Note: the PDK is modified. The flow below ran on ASAP7 with modified .lib files, in which the cells' delays, pin capacitances and power were randomly rescaled. The results are therefore not those of the original ASAP7. The other PDK files (.lef, .gds, wire RC) are unchanged.

## config.mk

```make
export PLATFORM = asap7
export DESIGN_NAME = gpc_f2c_port
export DESIGN_NICKNAME = d
export VERILOG_FILES = /design/src/rtl/gpc_f2c_port.sv
export SDC_FILE = /design/constraint.sdc
export NUM_CORES = 1
export LEC_CHECK = 0
export ABC_AREA = 1
export BUFFER_PORTS_ARGS = -buffer_cell BUFx2_ASAP7_75t_R
export CORE_ASPECT_RATIO = 0.6
export CORE_MARGIN = 0.75
export CORE_UTILIZATION = 54
export CORNER = TC
export CTS_CLUSTER_SIZE = 24
export DETAILED_ROUTE_END_ITERATION = 7
export PLACE_DENSITY_LB_ADDON = 0.08
export SKIP_CTS_REPAIR_TIMING = 1
export SYNTH_ARGS = -nofsm -noshare
export SYNTH_HDL_FRONTEND = slang
export SYNTH_SLANG_ARGS = --single-unit
export TC_NLDM_LIB_FILES = /design/modified/asap7sc7p5t_AO_RVT_TT_nldm_211120.lib /design/modified/asap7sc7p5t_INVBUF_RVT_TT_nldm_220122.lib /design/modified/asap7sc7p5t_OA_RVT_TT_nldm_211120.lib /design/modified/asap7sc7p5t_SIMPLE_RVT_TT_nldm_211120.lib /design/modified/asap7sc7p5t_SEQ_RVT_TT_nldm_220123.lib
```

## constraint.sdc

```tcl
# times in ps, capacitances in fF
create_clock -name QClk -period 520 [get_ports QClk]
set_clock_uncertainty 15 [all_clocks]
set_input_delay 52 -clock QClk [delete_from_list [all_inputs] [get_ports QClk]]
set_output_delay 52 -clock QClk [all_outputs]
set_load 2 [all_outputs]
```

## src/rtl/gpc_f2c_port.sv

```systemverilog
// GPC tile fabric-to-core slave port: region decode to NUM_MEM local memories,
// fixed-latency read tracking, buffered read responses under ring backpressure.
package gpc_f2c_pkg;
   typedef enum logic [1:0] {NOP = 2'd0, RD = 2'd1, WR = 2'd2, RD_RSP = 2'd3} t_opcode;
endpackage

module gpc_f2c_port
   import gpc_f2c_pkg::*;
#(
   parameter int NUM_MEM        = 2,
   parameter int REGION_LSB     = 22,
   parameter int MEM_RD_LAT     = 1,
   parameter int RSP_FIFO_DEPTH = 4
) (
   input  logic                  QClk,
   input  logic                  RstQnnnH,
   input  logic                  F2C_ReqValidQ502H,
   input  t_opcode               F2C_ReqOpcodeQ502H,
   input  logic [31:0]           F2C_ReqAddressQ502H,
   input  logic [31:0]           F2C_ReqDataQ502H,
   output logic                  F2C_ReqStall,
   output logic [NUM_MEM-1:0]    MemReqValidQ503H,
   output logic                  MemReqWrEnQ503H,
   output logic [31:0]           MemReqAddressQ503H,
   output logic [31:0]           MemReqDataQ503H,
   input  logic [NUM_MEM*32-1:0] MemRspDataQ503H_LAT,
   output logic                  F2C_RspValidQ500H,
   output t_opcode               F2C_RspOpcodeQ500H,
   output logic [31:0]           F2C_RspAddressQ500H,
   output logic [31:0]           F2C_RspDataQ500H,
   input  logic                  F2C_RspReady,
   output logic [7:0]            ErrCnt,
   output logic [7:0]            DropCnt
);
   localparam int AW = $clog2(RSP_FIFO_DEPTH);
   localparam int CW = AW + 1;
   localparam logic [CW-1:0] C_DEPTH = CW'(RSP_FIFO_DEPTH);
   localparam logic [2:0]    C_NMEM  = 3'(NUM_MEM);

   logic            r_q3_vld;
   t_opcode         r_q3_op;
   logic [31:0]     r_q3_addr, r_q3_data;
   logic [CW-1:0]   r_rsv;
   logic [7:0]      r_err, r_drop;

   logic [MEM_RD_LAT-1:0] r_vld_pipe;
   logic [1:0]      r_reg_pipe  [MEM_RD_LAT];
   logic            r_bad_pipe  [MEM_RD_LAT];
   logic [31:0]     r_addr_pipe [MEM_RD_LAT];

   logic [31:0]     r_fa [RSP_FIFO_DEPTH];
   logic [31:0]     r_fd [RSP_FIFO_DEPTH];
   logic [AW-1:0]   r_wp, r_rp;
   logic [CW-1:0]   r_fcnt;

   logic            r_o_vld;
   t_opcode         r_o_op;
   logic [31:0]     r_o_addr, r_o_data;

   logic            w_acc, w_acc_rd, w_bad, w_q3_rd;
   logic [1:0]      w_region;
   logic [31:0]     w_mem_rd [4];
   logic            w_push, w_pop, w_load, w_fempty, w_f_wr, w_f_rd;
   logic [31:0]     w_push_addr, w_push_data;

   assign F2C_ReqStall = (r_rsv >= C_DEPTH);
   assign w_acc        = F2C_ReqValidQ502H && !F2C_ReqStall;
   assign w_acc_rd     = w_acc && (F2C_ReqOpcodeQ502H == RD);

   assign w_region = r_q3_addr[REGION_LSB+1:REGION_LSB];
   assign w_bad    = ({1'b0, w_region} >= C_NMEM);
   assign w_q3_rd  = r_q3_vld && (r_q3_op == RD);

   always_comb begin
      MemReqValidQ503H = '0;
      for (int m = 0; m < NUM_MEM; m++)
         MemReqValidQ503H[m] = r_q3_vld && !w_bad && (w_region == 2'(m));
   end
   assign MemReqWrEnQ503H    = r_q3_vld && !w_bad && (r_q3_op == WR);
   assign MemReqAddressQ503H = r_q3_addr;
   assign MemReqDataQ503H    = r_q3_data;

   always_ff @(posedge QClk or posedge RstQnnnH) begin
      if (RstQnnnH) begin
         r_q3_vld  <= 1'b0;
         r_q3_op   <= NOP;
         r_q3_addr <= '0;
         r_q3_data <= '0;
      end else begin
         r_q3_vld <= w_acc;
         if (w_acc) begin
            r_q3_op   <= F2C_ReqOpcodeQ502H;
            r_q3_addr <= F2C_ReqAddressQ502H;
            r_q3_data <= F2C_ReqDataQ502H;
         end
      end
   end

   // Unpopulated region slots read as zero; only reachable through the bad path anyway.
   for (genvar g = 0; g < 4; g++) begin : g_rd
      if (g < NUM_MEM) begin : g_pop
         assign w_mem_rd[g] = MemRspDataQ503H_LAT[g*32 +: 32];
      end else begin : g_nopop
         assign w_mem_rd[g] = '0;
      end
   end

   always_ff @(posedge QClk or posedge RstQnnnH) begin
      if (RstQnnnH) begin
         r_vld_pipe <= '0;
         for (int i = 0; i < MEM_RD_LAT; i++) begin
            r_reg_pipe[i]  <= '0;
            r_bad_pipe[i]  <= 1'b0;
            r_addr_pipe[i] <= '0;
         end
      end else begin
         r_vld_pipe[0]  <= w_q3_rd;
         r_reg_pipe[0]  <= w_region;
         r_bad_pipe[0]  <= w_bad;
         r_addr_pipe[0] <= r_q3_addr;
         for (int i = 1; i < MEM_RD_LAT; i++) begin
            r_vld_pipe[i]  <= r_vld_pipe[i-1];
            r_reg_pipe[i]  <= r_reg_pipe[i-1];
            r_bad_pipe[i]  <= r_bad_pipe[i-1];
            r_addr_pipe[i] <= r_addr_pipe[i-1];
         end
      end
   end

   assign w_push      = r_vld_pipe[MEM_RD_LAT-1];
   assign w_push_addr = r_addr_pipe[MEM_RD_LAT-1];
   assign w_push_data = r_bad_pipe[MEM_RD_LAT-1] ? 32'hDEAD_BEEF
                                                 : w_mem_rd[r_reg_pipe[MEM_RD_LAT-1]];

   // Output register refills whenever it is empty or being popped; an empty FIFO is bypassed.
   assign w_pop    = r_o_vld && F2C_RspReady;
   assign w_load   = !r_o_vld || F2C_RspReady;
   assign w_fempty = (r_fcnt == '0);
   assign w_f_rd   = w_load && !w_fempty;
   assign w_f_wr   = w_push && !(w_load && w_fempty);

   always_ff @(posedge QClk) begin
      if (w_f_wr) begin
         r_fa[r_wp] <= w_push_addr;
         r_fd[r_wp] <= w_push_data;
      end
   end

   always_ff @(posedge QClk or posedge RstQnnnH) begin
      if (RstQnnnH) begin
         r_wp     <= '0;
         r_rp     <= '0;
         r_fcnt   <= '0;
         r_o_vld  <= 1'b0;
         r_o_op   <= NOP;
         r_o_addr <= '0;
         r_o_data <= '0;
      end else begin
         if (w_f_wr) r_wp <= r_wp + 1'b1;
         if (w_f_rd) r_rp <= r_rp + 1'b1;
         case ({w_f_wr, w_f_rd})
            2'b10:   r_fcnt <= r_fcnt + 1'b1;
            2'b01:   r_fcnt <= r_fcnt - 1'b1;
            default: r_fcnt <= r_fcnt;
         endcase
         if (w_load) begin
            if (!w_fempty) begin
               r_o_vld  <= 1'b1;
               r_o_op   <= RD_RSP;
               r_o_addr <= r_fa[r_rp];
               r_o_data <= r_fd[r_rp];
            end else if (w_push) begin
               r_o_vld  <= 1'b1;
               r_o_op   <= RD_RSP;
               r_o_addr <= w_push_addr;
               r_o_data <= w_push_data;
            end else begin
               r_o_vld  <= 1'b0;
               r_o_op   <= NOP;
            end
         end
      end
   end

   always_ff @(posedge QClk or posedge RstQnnnH) begin
      if (RstQnnnH) begin
         r_rsv  <= '0;
         r_err  <= '0;
         r_drop <= '0;
      end else begin
         case ({w_acc_rd, w_pop})
            2'b10:   r_rsv <= r_rsv + 1'b1;
            2'b01:   r_rsv <= r_rsv - 1'b1;
            default: r_rsv <= r_rsv;
         endcase
         if (r_q3_vld && w_bad && r_err != 8'hFF) r_err <= r_err + 8'd1;
         if (F2C_ReqValidQ502H && F2C_ReqStall && r_drop != 8'hFF) r_drop <= r_drop + 8'd1;
      end
   end

   assign F2C_RspValidQ500H   = r_o_vld;
   assign F2C_RspOpcodeQ500H  = r_o_op;
   assign F2C_RspAddressQ500H = r_o_addr;
   assign F2C_RspDataQ500H    = r_o_data;
   assign ErrCnt              = r_err;
   assign DropCnt             = r_drop;

endmodule
```

## asap7_excerpts/config.mk

```make
# Some lines of asap7/config.mk
# The design's config.mk overrides what is set with ?=.
export DONT_USE_CELLS          = *x1p*_ASAP7* *xp*_ASAP7*
export DONT_USE_CELLS          += SDF* ICG*
export MIN_ROUTING_LAYER       ?= M2
export MIN_CLK_ROUTING_LAYER   ?= M4
export MAX_ROUTING_LAYER       ?= M7
```

## asap7_excerpts/tech.lef

```lef
# Some lines of asap7/lef/asap7_tech_1x_201209.lef
LAYER M1
  TYPE ROUTING ;
  DIRECTION VERTICAL ;
  PITCH 0.036 ;
  WIDTH 0.018 ;
END M1
LAYER M2
  TYPE ROUTING ;
  DIRECTION HORIZONTAL ;
  WIDTH 0.018 ;
  PITCH 0.045 0.036 ;
END M2
LAYER M3
  TYPE ROUTING ;
  DIRECTION VERTICAL ;
  PITCH 0.036 ;
  WIDTH 0.018 ;
END M3
LAYER M4
  TYPE ROUTING ;
  DIRECTION HORIZONTAL ;
  PITCH 0.048 ;
  WIDTH 0.024 ;
END M4
LAYER M5
  TYPE ROUTING ;
  DIRECTION VERTICAL ;
  PITCH 0.048 ;
  WIDTH 0.024 ;
END M5
LAYER M6
  TYPE ROUTING ;
  DIRECTION HORIZONTAL ;
  PITCH 0.064 ;
  WIDTH 0.032 ;
END M6
LAYER M7
  TYPE ROUTING ;
  DIRECTION VERTICAL ;
  PITCH 0.064 ;
  WIDTH 0.032 ;
  TYPE ROUTING ;
  DIRECTION VERTICAL ;
END M7
# Some lines of asap7/lef/asap7sc7p5t_28_R_1x_220121a.lef
SITE asap7sc7p5t
  CLASS CORE ;
  SIZE 0.054 BY 0.270 ;
END asap7sc7p5t
```

## asap7_excerpts/setRC.tcl

```tcl
# Some lines of asap7/setRC.tcl
# Resistance in kohm and capacitance in fF, per um of wire. Final timing uses extracted values instead.
set_layer_rc -layer M2 -resistance 4.62311E-02 -capacitance 1.84542E-01
set_layer_rc -layer M3 -resistance 3.63251E-02 -capacitance 1.53955E-01
set_layer_rc -layer M4 -resistance 2.03083E-02 -capacitance 1.89434E-01
set_layer_rc -layer M5 -resistance 1.93005E-02 -capacitance 1.71593E-01
set_layer_rc -layer M6 -resistance 1.18619E-02 -capacitance 1.76146E-01
set_layer_rc -layer M7 -resistance 1.25311E-02 -capacitance 1.47030E-01
set_wire_rc -signal -resistance 3.23151E-02 -capacitance 1.73323E-01
set_wire_rc -clock -resistance 5.13971E-02 -capacitance 1.44549E-01
```

## asap7_excerpts/modified/cells.lib

```liberty
/* Modified .lib (not the original ASAP7 values) */
/* An excerpt, not the whole library; the values are the modified ones that the flow read. It holds,
   for a selection of cell families, the type with the most instances after synthesis of run 1. It
   also covers part of the worst setup path after layout of run 1. Delay tables are given for some
   arcs of that path, cut to the rows and columns near its slews and loads. The other tables are
   samples, cut to their first index points. Units and nominal conditions, the same in each file,
   are given once. Everything else is left out. */
/* /design/modified/asap7sc7p5t_AO_RVT_TT_nldm_211120.lib (modified) */
library (asap7sc7p5t_AO_RVT_TT_nldm_211120) {
  delay_model : table_lookup;
  capacitive_load_unit (1,ff);
  leakage_power_unit : "1pW";
  time_unit : "1ps";
  voltage_unit : "1V";
  nom_voltage : 0.7;
  lu_table_template (delay_template_7x7_x1) {
    variable_1 : input_net_transition;
    variable_2 : total_output_net_capacitance;
  }
  cell (AO21x1_ASAP7_75t_R) {
    area : 0.08748;
    leakage_power () {
      value : 165.013;
    }
    pin (Y) {
      direction : output;
      function : "(A1 * A2) + (B)";
      timing () {
        related_pin : "A1";
        timing_sense : positive_unate;
        timing_type : combinational;
        cell_rise (delay_template_7x7_x1) {
          index_1 ("5, 10");
          index_2 ("0.72, 1.44, 2.88");
          values ( \
            "16.6602, 19.9302, 25.8721", \
            "17.7672, 21.0356, 26.9721" \
          );
        }
      }
    }
    pin (A1) {
      direction : input;
      capacitance : 0.500422;
    }
    pin (A2) {
      direction : input;
      capacitance : 0.513018;
    }
    pin (B) {
      direction : input;
      capacitance : 0.513663;
    }
  }
}
/* /design/modified/asap7sc7p5t_INVBUF_RVT_TT_nldm_220122.lib (modified) */
library (asap7sc7p5t_INVBUF_RVT_TT_nldm_211120) {
  lu_table_template (delay_template_7x7_x1) {
    variable_1 : input_net_transition;
    variable_2 : total_output_net_capacitance;
  }
  cell (BUFx2_ASAP7_75t_R) {
    area : 0.0729;
    leakage_power () {
      value : 285.13;
    }
    pin (Y) {
      direction : output;
      function : "A";
    }
    pin (A) {
      direction : input;
      capacitance : 0.470166;
    }
  }
  cell (BUFx6f_ASAP7_75t_R) {
    area : 0.1458;
    pin (Y) {
      direction : output;
      function : "A";
      timing () {
        related_pin : "A";
        timing_sense : positive_unate;
        timing_type : combinational;
        cell_rise (delay_template_7x7_x1) {
          index_1 ("40, 80, 160");
          index_2 ("46.08, 92.16, 184.32");
          values ( \
            "68.1177, 106.397, 182.809", \
            "76.8419, 115.052, 191.375", \
            "88.4641, 126.74, 203.627" \
          );
        }
      }
    }
    pin (A) {
      direction : input;
      capacitance : 1.05853;
    }
  }
  cell (INVx1_ASAP7_75t_R) {
    area : 0.04374;
    leakage_power () {
      value : 78.273;
    }
    pin (Y) {
      direction : output;
      function : "!A";
      timing () {
        related_pin : "A";
        timing_sense : negative_unate;
        timing_type : combinational;
        cell_fall (delay_template_7x7_x1) {
          index_1 ("10, 20");
          index_2 ("0.72, 1.44");
          values ( \
            "9.56414, 12.5979", \
            "12.5316, 16.5841" \
          );
        }
      }
    }
    pin (A) {
      direction : input;
      capacitance : 0.644725;
    }
  }
}
/* /design/modified/asap7sc7p5t_OA_RVT_TT_nldm_211120.lib (modified) */
library (asap7sc7p5t_OA_RVT_TT_nldm_211120) {
  lu_table_template (delay_template_7x7_x1) {
    variable_1 : input_net_transition;
    variable_2 : total_output_net_capacitance;
  }
  power_lut_template (power_template_7x7_x1) {
    variable_1 : input_transition_time;
    variable_2 : total_output_net_capacitance;
  }
  cell (OAI21x1_ASAP7_75t_R) {
    area : 0.11664;
    leakage_power () {
      value : 319.394;
    }
    pin (Y) {
      direction : output;
      function : "(!A1 * !A2) + (!B)";
      timing () {
        related_pin : "A2";
        timing_sense : negative_unate;
        timing_type : combinational;
        cell_fall (delay_template_7x7_x1) {
          index_1 ("20, 40");
          index_2 ("2.88, 5.76, 11.52");
          values ( \
            "16.7813, 24.491, 39.9157", \
            "20.657, 29.0466, 44.4201" \
          );
        }
      }
      internal_power () {
        related_pin : "B";
        when : "(!A1 * A2)";
        rise_power (power_template_7x7_x1) {
          index_1 ("5, 10");
          index_2 ("0.72, 1.44, 2.88");
          values ( \
            "0.282213, 0.285244, 0.290115", \
            "0.273993, 0.279483, 0.281478" \
          );
        }
      }
    }
    pin (A1) {
      direction : input;
      capacitance : 0.800928;
    }
    pin (A2) {
      direction : input;
      capacitance : 0.685798;
    }
    pin (B) {
      direction : input;
      capacitance : 0.900497;
    }
  }
}
/* /design/modified/asap7sc7p5t_SIMPLE_RVT_TT_nldm_211120.lib (modified) */
library (asap7sc7p5t_SIMPLE_RVT_TT_nldm_211120) {
  lu_table_template (delay_template_7x7_x1) {
    variable_1 : input_net_transition;
    variable_2 : total_output_net_capacitance;
  }
  power_lut_template (power_template_7x7_x1) {
    variable_1 : input_transition_time;
    variable_2 : total_output_net_capacitance;
  }
  cell (AND2x2_ASAP7_75t_R) {
    area : 0.08748;
    leakage_power () {
      value : 329.529;
    }
    pin (Y) {
      direction : output;
      function : "(A * B)";
      timing () {
        related_pin : "A";
        timing_sense : positive_unate;
        timing_type : combinational;
        cell_rise (delay_template_7x7_x1) {
          index_1 ("5, 10");
          index_2 ("1.44, 2.88, 5.76");
          values ( \
            "22.7611, 26.9582, 34.2503", \
            "24.1799, 28.3643, 35.6845" \
          );
        }
      }
    }
    pin (A) {
      direction : input;
      capacitance : 0.43016;
    }
    pin (B) {
      direction : input;
      capacitance : 0.468427;
    }
  }
  cell (FAx1_ASAP7_75t_R) {
    area : 0.20412;
    leakage_power () {
      value : 468.938;
    }
    pin (CON) {
      direction : output;
      function : "(!A * !B) + (!A * !CI) + (!B * !CI)";
      timing () {
        related_pin : "A";
        timing_sense : negative_unate;
        timing_type : combinational;
        cell_rise (delay_template_7x7_x1) {
          index_1 ("5, 10, 20");
          index_2 ("0.72, 1.44, 2.88");
          values ( \
            "20.5951, 26.6365, 38.6534", \
            "22.3106, 28.4097, 40.4119", \
            "25.3802, 31.4717, 43.5217" \
          );
        }
      }
    }
    pin (SN) {
      direction : output;
      function : "(A * B * !CI) + (A * !B * CI) + (!A * B * CI) + (!A * !B * !CI)";
    }
    pin (A) {
      direction : input;
      capacitance : 1.47984;
    }
    pin (B) {
      direction : input;
      capacitance : 1.61734;
    }
    pin (CI) {
      direction : input;
      capacitance : 1.21051;
    }
  }
  cell (NAND2x1_ASAP7_75t_R) {
    area : 0.08748;
    leakage_power () {
      value : 211.666;
    }
    pin (Y) {
      direction : output;
      function : "(!A) + (!B)";
      timing () {
        related_pin : "A";
        timing_sense : negative_unate;
        timing_type : combinational;
        cell_rise (delay_template_7x7_x1) {
          index_1 ("5, 10, 20, 40");
          index_2 ("0.72, 1.44");
          values ( \
            "6.95266, 8.93867", \
            "8.10197, 10.1532", \
            "10.553, 12.5655", \
            "14.2921, 16.9646" \
          );
        }
      }
      internal_power () {
        related_pin : "B";
        rise_power (power_template_7x7_x1) {
          index_1 ("5, 10, 20");
          index_2 ("0.72, 1.44, 2.88");
          values ( \
            "0.170628, 0.177415, 0.182912", \
            "0.163915, 0.169233, 0.175384", \
            "0.157274, 0.161321, 0.16745" \
          );
        }
      }
    }
    pin (A) {
      direction : input;
      capacitance : 0.821852;
    }
    pin (B) {
      direction : input;
      capacitance : 0.821975;
    }
  }
  cell (NOR2x1_ASAP7_75t_R) {
    area : 0.08748;
    leakage_power () {
      value : 91.9103;
    }
    pin (Y) {
      direction : output;
      function : "(!A * !B)";
    }
    pin (A) {
      direction : input;
      capacitance : 1.00136;
    }
    pin (B) {
      direction : input;
      capacitance : 1.01718;
    }
  }
  cell (NOR2x2_ASAP7_75t_R) {
    area : 0.1458;
    pin (Y) {
      direction : output;
      function : "(!A * !B)";
      timing () {
        related_pin : "B";
        timing_sense : negative_unate;
        timing_type : combinational;
        cell_rise (delay_template_7x7_x1) {
          index_1 ("20, 40, 80");
          index_2 ("11.52, 23.04, 46.08");
          values ( \
            "26.5259, 44.5012, 80.392", \
            "31.71, 49.7446, 85.8048", \
            "41.6333, 60.7942, 96.74" \
          );
        }
      }
    }
    pin (A) {
      direction : input;
      capacitance : 1.93079;
    }
    pin (B) {
      direction : input;
      capacitance : 2.05083;
    }
  }
  cell (OR3x1_ASAP7_75t_R) {
    area : 0.08748;
    leakage_power () {
      value : 167.937;
    }
    pin (Y) {
      direction : output;
      function : "(A) + (B) + (C)";
      timing () {
        related_pin : "A";
        timing_sense : positive_unate;
        timing_type : combinational;
        cell_rise (delay_template_7x7_x1) {
          index_1 ("5, 10, 20");
          index_2 ("0.72, 1.44");
          values ( \
            "12.9056, 15.874", \
            "14.531, 17.4939", \
            "17.3197, 20.2898" \
          );
        }
      }
    }
    pin (A) {
      direction : input;
      capacitance : 0.425886;
    }
    pin (B) {
      direction : input;
      capacitance : 0.398205;
    }
    pin (C) {
      direction : input;
      capacitance : 0.398411;
    }
  }
  cell (TIEHIx1_ASAP7_75t_R) {
    area : 0.04374;
    leakage_power () {
      value : 1.02589;
    }
    pin (H) {
      direction : output;
      function : "1";
    }
  }
  cell (XOR2x2_ASAP7_75t_R) {
    area : 0.16038;
    leakage_power () {
      value : 397.23;
    }
    pin (Y) {
      direction : output;
      function : "(A * !B) + (!A * B)";
      timing () {
        related_pin : "A";
        timing_sense : positive_unate;
        timing_type : combinational;
        when : "!B";
        cell_rise (delay_template_7x7_x1) {
          index_1 ("5, 10, 20");
          index_2 ("1.44, 2.88");
          values ( \
            "16.798, 19.6469", \
            "17.6777, 20.5247", \
            "19.3088, 22.1425" \
          );
        }
      }
    }
    pin (A) {
      direction : input;
      capacitance : 0.699836;
    }
    pin (B) {
      direction : input;
      capacitance : 0.738744;
    }
  }
}
/* /design/modified/asap7sc7p5t_SEQ_RVT_TT_nldm_220123.lib (modified) */
library (asap7sc7p5t_SEQ_RVT_TT_nldm_220123) {
  lu_table_template (delay_template_7x7) {
    variable_1 : input_net_transition;
    variable_2 : total_output_net_capacitance;
  }
  power_lut_template (passive_power_template_7x1) {
    variable_1 : input_transition_time;
  }
  cell (DFFASRHQNx1_ASAP7_75t_R) {
    area : 0.37908;
    pin (QN) {
      direction : output;
      function : "IQN";
      timing () {
        related_pin : "CLK";
        timing_sense : non_unate;
        timing_type : rising_edge;
        cell_fall (delay_template_7x7) {
          index_1 ("10, 20, 40");
          index_2 ("1.44, 2.88");
          values ( \
            "57.4636, 66.1876", \
            "60.6882, 69.414", \
            "66.1266, 74.8549" \
          );
        }
      }
    }
    pin (CLK) {
      direction : input;
      capacitance : 0.314771;
    }
    pin (D) {
      direction : input;
      capacitance : 0.381942;
    }
    pin (RESETN) {
      direction : input;
      capacitance : 0.503057;
    }
    pin (SETN) {
      direction : input;
      capacitance : 0.734026;
    }
    ff (IQN,IQNN) {
      clear : "!SETN";
      clocked_on : "CLK";
      next_state : "!D";
      preset : "!RESETN";
    }
  }
  cell (DFFHQNx1_ASAP7_75t_R) {
    area : 0.2916;
    leakage_power () {
      value : 245.819;
    }
    pin (QN) {
      direction : output;
      function : "IQN";
    }
    pin (CLK) {
      direction : input;
      capacitance : 0.32282;
      internal_power () {
        when : "(!D * !QN)";
        fall_power (passive_power_template_7x1) {
          index_1 ("5, 10, 20");
          values ( \
            "0.304134, 0.302315, 0.299188" \
          );
        }
      }
    }
    pin (D) {
      direction : input;
      capacitance : 0.379999;
    }
    ff (IQN,IQNN) {
      clocked_on : "CLK";
      next_state : "!D";
    }
  }
}
```

The following results are with the modified .lib, not the original.
* Word level (Yosys, flattened, before mapping) *
Memory sizes are Yosys's and may differ from the RTL's.
Index checks and enable logic that the tools add are counted.

storage, ports and cells
  bits in registers = 196
  bits in writable memories = 256
  input bits = 134
  memories kept = 2

memory list
  name  depth  width  rd ports  clocked after Yosys merged registers in  write ports  line  source
  r_fa  4      32     1         0                                        1            51    logic [31:0] r_fa [RSP_FIFO_DEPTH];
  r_fd  4      32     1         0                                        1            52    logic [31:0] r_fd [RSP_FIFO_DEPTH];

operators by class
  add/subtract/negate cells = 8
  $lt $le $gt $ge = 3
  equal/unequal tests = 11
  multiplexer cells = 16
  bitwise logic cells = 1
  reduce and logical (&&, ||, !) cells = 26

operators by type and width
  cell                 count
  $mux 32              7
  $bmux 32 s2          1
  $add 8x1->8 const B  2
  $ne 8x8->1 const B   2
  $logic_and 1x1->1    15
  $pmux 3 s2           2
  $eq 2x1->1 const B   5
  $add 3x1->3 const B  2
  $eq 2x2->1 const B   3
  $ge 3x3->1 const B   2
  $sub 3x1->3 const B  2
  $logic_not 1->1      5
  $add 2x1->2 const B  2
  $mux 1               4
  $mux 2               2
  $reduce_bool 2->1    2
  $logic_not 3->1      1
  $not 2->3            1
  $ge 2x2->1 const B   1
  $logic_not 2->1      1
  $ne 2x2->1 const B   1
  $reduce_and 2->1     1
  $logic_or 1x1->1     1

* Logic depth before layout (Yosys ltp) *
Gate-level depths: netlist of run 1.

  depth after elaboration = 7
  gate-level depth with buffers = 10
  depth with buffers taken out = 10

* Worst setup path before layout of run 1 *
Ideal clock, no wire load.

  path type = reg-to-reg
  from = register F2C_RspOpcodeQ500H[0] (netlist name)
  to = register r_rsv[1]
  setup time = 17.9 ps
  data arrival time = 238.9 ps
  setup slack = 248.2 ps
  cell stages (with the launch flop) = 10
  cell sequence = DFFASRHQNx1 -> INVx1 -> NAND2x1 -> INVx1 -> NAND2x1 -> INVx1 -> FAx1 -> NAND2x1 -> OA21x2 -> BUFx2

RTL lines
  what                  line  source
  to (signal assigned)  192   2'b10: r_rsv <= r_rsv + 1'b1;
  to (signal assigned)  193   2'b01: r_rsv <= r_rsv - 1'b1;
  to (signal assigned)  194   default: r_rsv <= r_rsv;
  to (decl)             43    logic [CW-1:0] r_rsv;

* Worst setup path in the final report of run 1 *
  from = register r_fcnt[1]
  to = memory r_fd[1][29]

on the way
  word-level cells in the longest chain between the ends = 6

RTL lines
  what                          line  source
  from (decl)                   54    logic [CW-1:0] r_fcnt;
  from (signal assigned)        162   2'b10: r_fcnt <= r_fcnt + 1'b1;
  from (signal assigned)        163   2'b01: r_fcnt <= r_fcnt - 1'b1;
  from (signal assigned)        164   default: r_fcnt <= r_fcnt;
  $logic_not 3->1               138   assign w_fempty = (r_fcnt == '0);
  $logic_and 1x1->1             140   assign w_f_wr = w_push && !(w_load && w_fempty);
  $logic_not 1->1               140
  $logic_and 1x1->1             140
  $mux 1                        143   if (w_f_wr) begin
  $mux 1 (implied by the code)  145   r_fd[r_wp] <= w_push_data;
  to (decl)                     52

No other way between the ends.

* The excerpt's cells in the synthesized netlist of run 1 *
cells by type
  cell type                      count  area of all instances (µm²)
  NAND2x1                        866    75.758
  INVx1                          507    22.176
  DFFHQNx1                       256    74.650
  NOR2x1                         237    20.733
  OAI21x1                        207    24.144
  DFFASRHQNx1                    191    72.404
  AO21x1                         163    14.259
  BUFx2                          121    8.821
  XOR2x2                         17     2.726
  BUFx6f                         13     1.895
  AND2x2                         3      0.262
  OR3x1                          3      0.262
  NOR2x2                         2      0.292
  FAx1                           1      0.204
  TIEHIx1                        1      0.044
  types not in the excerpt (14)  354    55.360
  all cells                      2942   373.992

* Worst setup path after layout of run 1, arc by arc *
With extracted wires. A load is pins plus wire; the timer also models wire resistance, so a delay can differ from the table's value at that load.

start of the path
  path type = reg-to-reg
  clock arrival at the launching flip-flop = 115.7 ps

arc by arc
  cell type    timing arc  edges         input wire delay (ps)  input slew (ps)  output load (fF)  cell delay (ps)
  DFFASRHQNx1  CLK to QN   rise to fall  0.0                    18.0             2.70              67.5
  NAND2x2      B to Y      fall to rise  0.3                    35.8             3.39              15.1
  INVx1        A to Y      rise to fall  0.2                    17.8             0.86              12.6
  NAND2x1      B to Y      fall to rise  0.0                    13.0             3.25              14.3
  OAI21x1      A2 to Y     rise to fall  0.3                    25.7             5.71              25.1
  NOR2x2       B to Y      fall to rise  1.2                    44.1             22.99             47.8
  BUFx6f       A to Y      rise to rise  6.1                    92.7             76.22             69.1
  NAND3x1      A to Y      rise to fall  75.1                   269.8            0.51              10.8
  BUFx2        A to Y      fall to fall  0.0                    26.1             0.89              30.5
  NAND2x1      A to Y      fall to rise  0.1                    10.1             0.44              7.3

at the end point
  data arrival time = 499.4 ps
  data required time = 606.9 ps
  setup slack = 107.5 ps

The following results are with the modified .lib, not the original.
==> reports/results.txt, run 1 <==
Initial Utilization - 0.544
Primary FF master, synth - DFFHQNx1
R2R Path Start - r_fcnt[1]
Worst path most repeated cell - NAND2x1
Clock buffer depth - 3
Largest net degree at the start of global routing - 82
Synthesized flop and latch total - 447
CP max-delay cell - BUFx6f
Critical path depth - 9
Commonest non-fill, non-tap cell in the layout - NAND2x1
Max_slew headroom - 0.150
Core box area - 688 um^2
Status - complete, no violations
End point of the critical path - r_fd[1][29]
Max incr delay on CP - 69 ps
Hold crit path type - input port to register
Vias per cell - 6.68
IO Count - 285
Post-synthesis xor/xnor area fraction - 0.00815
Global-route wire length before repair - 11900 um
Total of max-cap violations - 0
Leak Pwr - 574 nW
# setup viols final - 0
Cell Rows - 75
Pwr per Cell Area - 8910 nW/um^2
Max-slew violations - 0
H-Tree Depth - 1
Commonest cells after routing, fill and taps aside - NAND2x1 (866), BUFx2 (621), INVx1 (507)
Crit-path leading delay family - buffers and inverters
Reg2Reg Depth - 9
Detailed Routing Iterations Pass 1 - 6
Adder-Cell Fraction of Synth Area - 0.000546
Num CTS Buffers - 23
Synth cell types - 29
Die H - 21.9 um
Launch point of the worst path - r_fcnt[1]
Number of routed nets with antenna violations - 0
Placed cell count - 3470
Slew @ Worst Pin - 272 ps
FMAX - 2.42 GHz
Fin nets - 3771
CP Class - register to register
Post-route DRC - 0
DR iter-0 viols - 453
Vias in the first global route - 22.7k
WL M2 - 3300 um
Synthesis-to-finish area growth - 14.4%
Final hold violations - 0
M3 Wirelength - 3800 um
Final Cycle Share - 0.793
Worst-skew pair later-pin latency - 119 ps
Worst-path maximum fanout - 56
Drt wl/cell - 2.09 um
Share of layout cells above drive strength 1 - 0.203
Complex-gate fraction of the synthesized area - 0.108
CP Buf/Inv Count - 3
DP HPWL - 5080 um
Combinational family with the most area after synthesis - simple AND/OR/NAND/NOR gates
IR drop worst, VDD - 0.00368 V
Setup TNS - 0 ps
Area of the die - 776 um^2
Root Buffer - BUFx8
Post-synthesis sequential area ratio - 0.393
Critical Path AT - 499 ps
Port Buffers - 284
GPL Wtd Cong - 0.548
Final worst path period need - 413 ps
Power, Total - 3.81 mW
CP cell instances - NAND2x2 -> INVx1 -> NAND2x1 -> OAI21x1 -> NOR2x2 -> BUFx6f -> NAND3x1 -> BUFx2 -> NAND2x1
GRT Resource Usage Total - 0.118
Worst R2R Setup Slack - 107 ps
Die span in x - 35.5 um
Synth Cell Area - 374 um^2
Via count - 25.7k
Clk sink count - 447
Routed WL - 8040 um
Routed wl M4 - 742 um
Worst Setup End Kind - register
Critical register-to-register path endpoint - r_fd[1][29]
GR Overflow Total - 0
Layout Cells excl Fill - 3840
Worst path required time - 607 ps
RSZ-0062 raised after global routing - no
CP Launch Type - register
YS warnings - 1
CTS tree - done
Mapped Cells - 2942
Number of diodes - 0
Mean post-synth cell area - 0.127 um^2
Clk slew on worst S/H paths - 20 ps
Simple logic cell fraction of the synthesized area - 0.380
Async SR Flop Fraction - 0.427
[worst min-delay path by stage]
stage,start,to,slack (ps),cells past startpoint
3_5_place_dp,DropCnt[7],DropCnt[7],39,1
2_1_floorplan,DropCnt[7],DropCnt[7],36,1
4_1_cts,F2C_ReqDataQ502H[16],MemReqDataQ503H[16],-64,2
6_report,MemRspDataQ503H_LAT[6],r_fd[2][6],1,8
5_1_grt,F2C_ReqAddressQ502H[20],MemReqAddressQ503H[20],-1,5
3_3_place_gp,DropCnt[7],DropCnt[7],39,1
[synth_stat cells (7+ instances only)]
library cell	instances	area, um^2
AO21x1	163	14.3
AOI21x1	11	1.28
BUFx12f	20	5.25
BUFx2	121	8.82
BUFx3	27	2.36
BUFx6f	13	1.90
DFFASRHQNx1	191	72.4
DFFHQNx1	256	74.6
INVx1	507	22.2
NAND2x1	866	75.8
NAND2x2	7	1.02
NAND3x1	270	43.3
NOR2x1	237	20.7
OAI21x1	207	24.1
XOR2x2	17	2.73
[cell families (layout without fill, tap and decap cells)]
logic type,count (synthesis),in the layout
other cells,1,191
buf+inv,695,1215
fa+ha+maj,1,1
flops,447,447
xor+xnor,19,19
simple gates,1393,1393
compound gates,386,386
[per-layer routing]
metal	up-vias	share of wire	GRT usage
M1	10000	-	-
M2	14100	0.41	0.302
M7	-	0	0
M6	0	0	0
M3	1355	0.47	0.226
M4	241	0.092	0.0343
M5	2	0.024	0.0146
[cell type report]
cell class,count,area [um^2]
inverter,512,22.7
sequential,447,147
clock buffer,36,8.08
clock inverter,5,0.277
fill,3614,260
timing repair buffer,662,49.9
tie,191,8.35
multi-input combinational,1799,186
tap,188,5.48
[flip-flops by register name (all words and copies together), names as in the netlist, 32 cells and up]
register and count:
r_addr_pipe 32, F2C_RspAddressQ500H 32, r_fa 128, MemReqAddressQ503H 32, F2C_RspDataQ500H 32, r_fd 128, MemReqDataQ503H 32
[worst min-delay path, cell delays in order]
cell and delay (ps):
BUFx2 18, NAND2x1 6, INVx1 8, NOR2x1 8, BUFx2 20, NAND2x1 14, NAND3x1 15, NAND2x1 6
[through the flow]
| step | cell area, um^2 | hold WS [ps] | utilization | setup WS, ps |
|---|---|---|---|---|
| after CTS | 404 | -64.4 | 0.587 | 112 |
| after global placement | 395 | 38.6 | 0.575 | 123 |
| after detailed placement | 395 | 39.0 | 0.575 | 120 |
| after floorplan | 382 | 35.9 | - | 13.1 |
| final | 428 | 1.37 | 0.622 | 107 |
| after global routing | 428 | -1.24 | 0.622 | 92.4 |
[power by group]
| part | switching [mW] | internal [mW] |
|---|---|---|
| Combinational | 1.54 | 0.696 |
| Sequential | 0.241 | 0.875 |
| Clock | 0.276 | 0.181 |
| Total | 2.06 | 1.75 |
Note: power is estimated with default switching activity, not from simulation.
==> run 2: changes to the inputs <==
- CORE_UTILIZATION: 54 -> 55
- clock period: 520 -> 410 ps (I/O delays scaled with it)
The following results are with the modified .lib, not the original.
==> run 2 against run 1 <==
  * Hold slack better by 5.1 ps
  * Clock power up 27%
  * Critical path depth down 1
  * Sequential power up 24%
  * Via count up 2.8%
  * Maximum frequency up 15%
  * Register-to-register slack worse by 57 ps
  * First-iteration DRC count down 16%
  * Largest cell class unchanged
  * Largest power group unchanged
==> reports/results.txt, run 2 (synthesis results as in run 1) <==
Pwr per Cell Area - 11100 nW/um^2
DR iter-0 viols - 382
Number of diodes - 0
Largest net degree at the start of global routing - 84
Max-slew violations - 0
IO Count - 285
Via count - 26.4k
Number of routed nets with antenna violations - 0
Worst-skew pair later-pin latency - 117 ps
Final worst path period need - 360 ps
Num CTS Buffers - 23
Worst Setup End Kind - register
GPL Wtd Cong - 0.564
DP HPWL - 5020 um
Share of layout cells above drive strength 1 - 0.226
GR Overflow Total - 0
Slew @ Worst Pin - 250 ps
Worst-path maximum fanout - 10
Clk slew on worst S/H paths - 20 ps
Min-Delay Path Depth - 7
Reg2Reg Depth - 8
Core box area - 672 um^2
# setup viols final - 0
Regs by FF count - r_fa: 128 flops, r_fd: 128 flops
Total of max-cap violations - 0
Drt wl/cell - 2.07 um
Initial Utilization - 0.556
Routed WL - 8190 um
Setup TNS - 0 ps
Port Buffers - 284
Final hold violations - 0
Placed cell count - 3488
IR drop worst, VDD - 0.00568 V
RSZ-0062 raised after global routing - no
Commonest non-fill, non-tap cell in the layout - NAND2x1
Critical Path AT - 445 ps
Leak Pwr - 602 nW
Worst Hold Endpoint - r_fd[1][14]
FMAX - 2.78 GHz
Max_slew headroom - 0.220
GRT Resource Usage Total - 0.119
Vias per cell - 6.69
Critical register-to-register path endpoint - F2C_RspDataQ500H[31]
Clock buffer depth - 3
Clk sink count - 447
Fin nets - 3881
H-Tree Depth - 1
Commonest cells after routing, fill and taps aside - NAND2x1 (866), BUFx2 (713), INVx1 (508)
Area of the die - 763 um^2
Die H - 21.7 um
R2R Path Start - r_addr_pipe[22]
Worst R2R Setup Slack - 50 ps
Post-route DRC - 0
Layout Cells excl Fill - 3948
Root Buffer - BUFx8
CTS tree - done
Cell Rows - 74
Worst Hold Launch - MemRspDataQ503H_LAT[14]
Detailed Routing Iterations Pass 1 - 4
Global-route wire length before repair - 11800 um
Status - complete, no violations
Hold crit path type - input port to register
CP Launch Type - register
Final Cycle Share - 0.878
Vias in the first global route - 22.8k
Worst path required time - 495 ps
Power, Total - 4.87 mW
Synthesis-to-finish area growth - 17.0%
CP Class - register to register
Die span in x - 35.2 um
## run 2: changes by cell type in the layout (fill, tap and decap cells not counted), sizes merged
cell / delta
BUF: +110
## run 2: worst max-delay path: stages, from the launching register on
cell	delay (ps)
DFFASRHQNx1	108
INVx2	71
AOI21x1	21
BUFx2	31
OAI21x1	11
BUFx2	30
OAI21x1	11
BUFx2	29
NAND2x1	7
## run 2: worst max path at each step
stage | start | endpoint | cells after the start
floorplan | F2C_RspOpcodeQ500H[0] | r_rsv[1] | 9
global placement | r_fcnt[0] | r_fa[1][26] | 9
detailed placement | r_fcnt[0] | r_fa[1][28] | 9
CTS | MemReqAddressQ503H[23] | MemReqValidQ503H[0] | 4
global route | r_addr_pipe[22] | F2C_RspDataQ500H[26] | 9
finish | r_addr_pipe[22] | F2C_RspDataQ500H[31] | 8
## run 2: power breakdown
part           internal, mW  switching, mW  leakage, nW
clock network         0.229          0.353         25.7
registers              1.11          0.284         95.1
logic                 0.902           2.00          481
total                  2.24           2.63          602
## run 2: final cells by class
type / instances / area, um^2
tie: 191 / 8.35
timing repair buffer: 772 / 59.6
inverter: 512 / 22.8
fill: 3484 / 235
sequential: 447 / 147
tap: 186 / 5.42
clock inverter: 5 / 0.292
multi-input combinational: 1799 / 186
clock buffer: 36 / 8.05
## run 2: per-stage QoR
stage,hold WS [ps],utilization,setup slack [ps],cell area [um^2]
6_report,6.43,0.651,50.0,437
5_1_grt,3.33,0.651,41.5,437
4_1_cts,-76.1,0.605,65.5,407
3_5_place_dp,38.0,0.593,74.8,399
3_3_place_gp,38.1,0.593,80.4,399
2_1_floorplan,32.8,-,138,382
## run 2: per-layer routing
| metal | wire length, um | global-route usage | vias to the layer above |
|---|---|---|---|
| M1 | - | - | 10200 |
| M2 | 3240 | 0.302 | 14500 |
| M3 | 3980 | 0.232 | 1460 |
| M4 | 794 | 0.0332 | 240 |
| M5 | 177 | 0.0154 | 2 |
| M6 | 1 | 0 | 0 |
| M7 | 0 | 0 | - |
==> run 3: changes to the inputs <==
- CTS_BUF_LIST: unset -> BUFx4_ASAP7_75t_R BUFx8_ASAP7_75t_R
- CTS_CLUSTER_DIAMETER: unset -> 40
The following results are with the modified .lib, not the original.
==> run 3 against run 2 <==
  * Utilization decreased by 0.44 points
  * Clock-buffer cell count increased by 2
  * Hold slack got worse by 1.8 ps
  * Clock power decreased by 21%
  * Die area unchanged
  * Sequential share of layout area increased by 0.23 points
  * Flip-flop and latch count unchanged
  * Critical path type unchanged
  * Largest cell class unchanged
==> reports/results.txt, run 3 (synthesis results as in run 1) <==
Number of diodes - 0
DP HPWL - 5020 um
Post-route DRC - 0
Status - complete, no violations
Hold slack - 4.66 ps
Number of routed nets with antenna violations - 0
Final worst path period need - 360 ps
Drt wl/cell - 2.07 um
DR iter-0 viols - 419
M3 Wirelength - 3970 um
Routed WL - 8140 um
Fin util - 0.646
Worst Setup End Kind - register
Max_slew headroom - 0.220
CP Class - register to register
Launch point of the worst path - r_fcnt[0]
Regs by FF count - r_fa: 128 flops, r_fd: 128 flops
Commonest cells after routing, fill and taps aside - NAND2x1 (866), BUFx2 (699), INVx1 (505)
Commonest non-fill, non-tap cell in the layout - NAND2x1
Fin nets - 3876
Clk sink count - 447
Area of the die - 763 um^2
CP Launch Type - register
# setup viols final - 0
Final hold violations - 0
Via count - 26.4k
Routed wl M4 - 767 um
Internal power - 2.15 mW
Total of max-cap violations - 0
Clock buffer depth - 3
H-Tree Depth - 1
Combinational share of power - 0.610
Initial Utilization - 0.556
Worst Hold Launch - MemRspDataQ503H_LAT[31]
CTS tree - done
Die span in x - 35.2 um
Worst-skew pair later-pin latency - 110 ps
IO Count - 285
Final-layout fill cell count - 3512
Reg2Reg Depth - 10
Sw Share - 0.546
Num CTS Buffers - 22
IR drop worst, VDD - 0.00569 V
Critical Path AT - 443 ps
Worst-path maximum fanout - 21
Pwr per Cell Area - 10900 nW/um^2
Vias in the first global route - 22.8k
Worst Hold Endpoint - F2C_RspDataQ500H[31]
Die H - 21.7 um
Psw - 2.59 mW
GPL Wtd Cong - 0.564
Critical register-to-register path endpoint - r_fd[1][20]
Leak Pwr - 591 nW
WL M2 - 3240 um
Vias per cell - 6.69
GR Overflow Total - 0
Detailed Routing Iterations Pass 1 - 4
Max-slew violations - 0
Worst R2R Setup Slack - 50 ps
Seq pwr share - 0.293
Sequential Area - 147 um^2
Port Buffers - 284
Root Buffer - BUFx8
RSZ-0062 raised after global routing - no
Placed cell area - 399 um^2
Share of layout cells above drive strength 1 - 0.226
Design area - 434 um^2
Area of the multi-input gates - 186 um^2
Synthesis-to-finish area growth - 16.2%
Slew @ Worst Pin - 250 ps
Final Cycle Share - 0.879
Global-route wire length before repair - 11800 um
Clk pwr share - 0.097
R2R Path Start - r_fcnt[0]
Setup TNS - 0 ps
FMAX - 2.77 GHz
Worst path required time - 493 ps
Largest net degree at the start of global routing - 84
Min-Delay Path Depth - 9
Clk slew on worst S/H paths - 28 ps
Core box area - 672 um^2
Cell Rows - 74
GRT Resource Usage Total - 0.119
Hold crit path type - input port to register
-- run 3: how the worst max path moves through the flow --
stage	endpoint	slack, ps	cells past startpoint
2_1_floorplan	r_rsv[1]	138	9
6_report	r_fd[1][20]	50	10
5_1_grt	F2C_RspDataQ500H[26]	43	9
3_5_place_dp	r_fa[1][28]	75	9
4_1_cts	MemReqValidQ503H[0]	70	4
3_3_place_gp	r_fa[1][26]	80	9
-- run 3: per-layer routing --
metal | GRT usage | share of wire | vias up
M6 | 0 | 0.00037 | 0
M2 | 0.305 | 0.40 | 14500
M5 | 0.0154 | 0.020 | 2
M4 | 0.0318 | 0.094 | 232
M7 | 0 | 0 | -
M3 | 0.230 | 0.49 | 1441
M1 | - | - | 10200
-- run 3: cell type report --
class | count | area share
clock buffers | 38 | 0.0128
clock inverters | 1 | 0.000235
inverters | 512 | 0.0524
multi-input cells | 1799 | 0.428
flip-flops and latches | 447 | 0.339
well taps | 186 | 0.0125
tie cells | 191 | 0.0192
repair buffers | 768 | 0.137
-- run 3: power by group through the flow --
| stage | combinational [mW] | sequential [mW] | clock [mW] |
|---|---|---|---|
| 4_1_cts | 2.74 | 1.39 | 0.468 |
| 2_1_floorplan | 2.30 | 1.36 | 0 |
| 3_3_place_gp | 2.70 | 1.41 | 0 |
| 5_1_grt | 3.08 | 1.42 | 0.502 |
| 3_5_place_dp | 2.73 | 1.41 | 0 |
| 6_report | 2.90 | 1.39 | 0.462 |
-- run 3: critical path: stages, from the launching register on --
cell         delay (ps)
DFFASRHQNx1          70
NAND2x2              16
INVx1                13
NAND2x1              15
OAI21x1              26
NOR2x2               37
BUFx6f               48
BUFx6f               47
NAND3x1               9
BUFx2                27
NAND2x1               8
-- run 3: stage by stage --
stage | cells | power, mW | setup slack (ps)
after floorplan | 3132 | 3.66 | 138
after global placement | 3488 | 4.11 | 80.4
after detailed placement | 3488 | 4.14 | 74.8
after CTS | 3527 | 4.60 | 70.0
after global routing | 3942 | 4.99 | 42.9
final | 3942 | 4.75 | 49.6
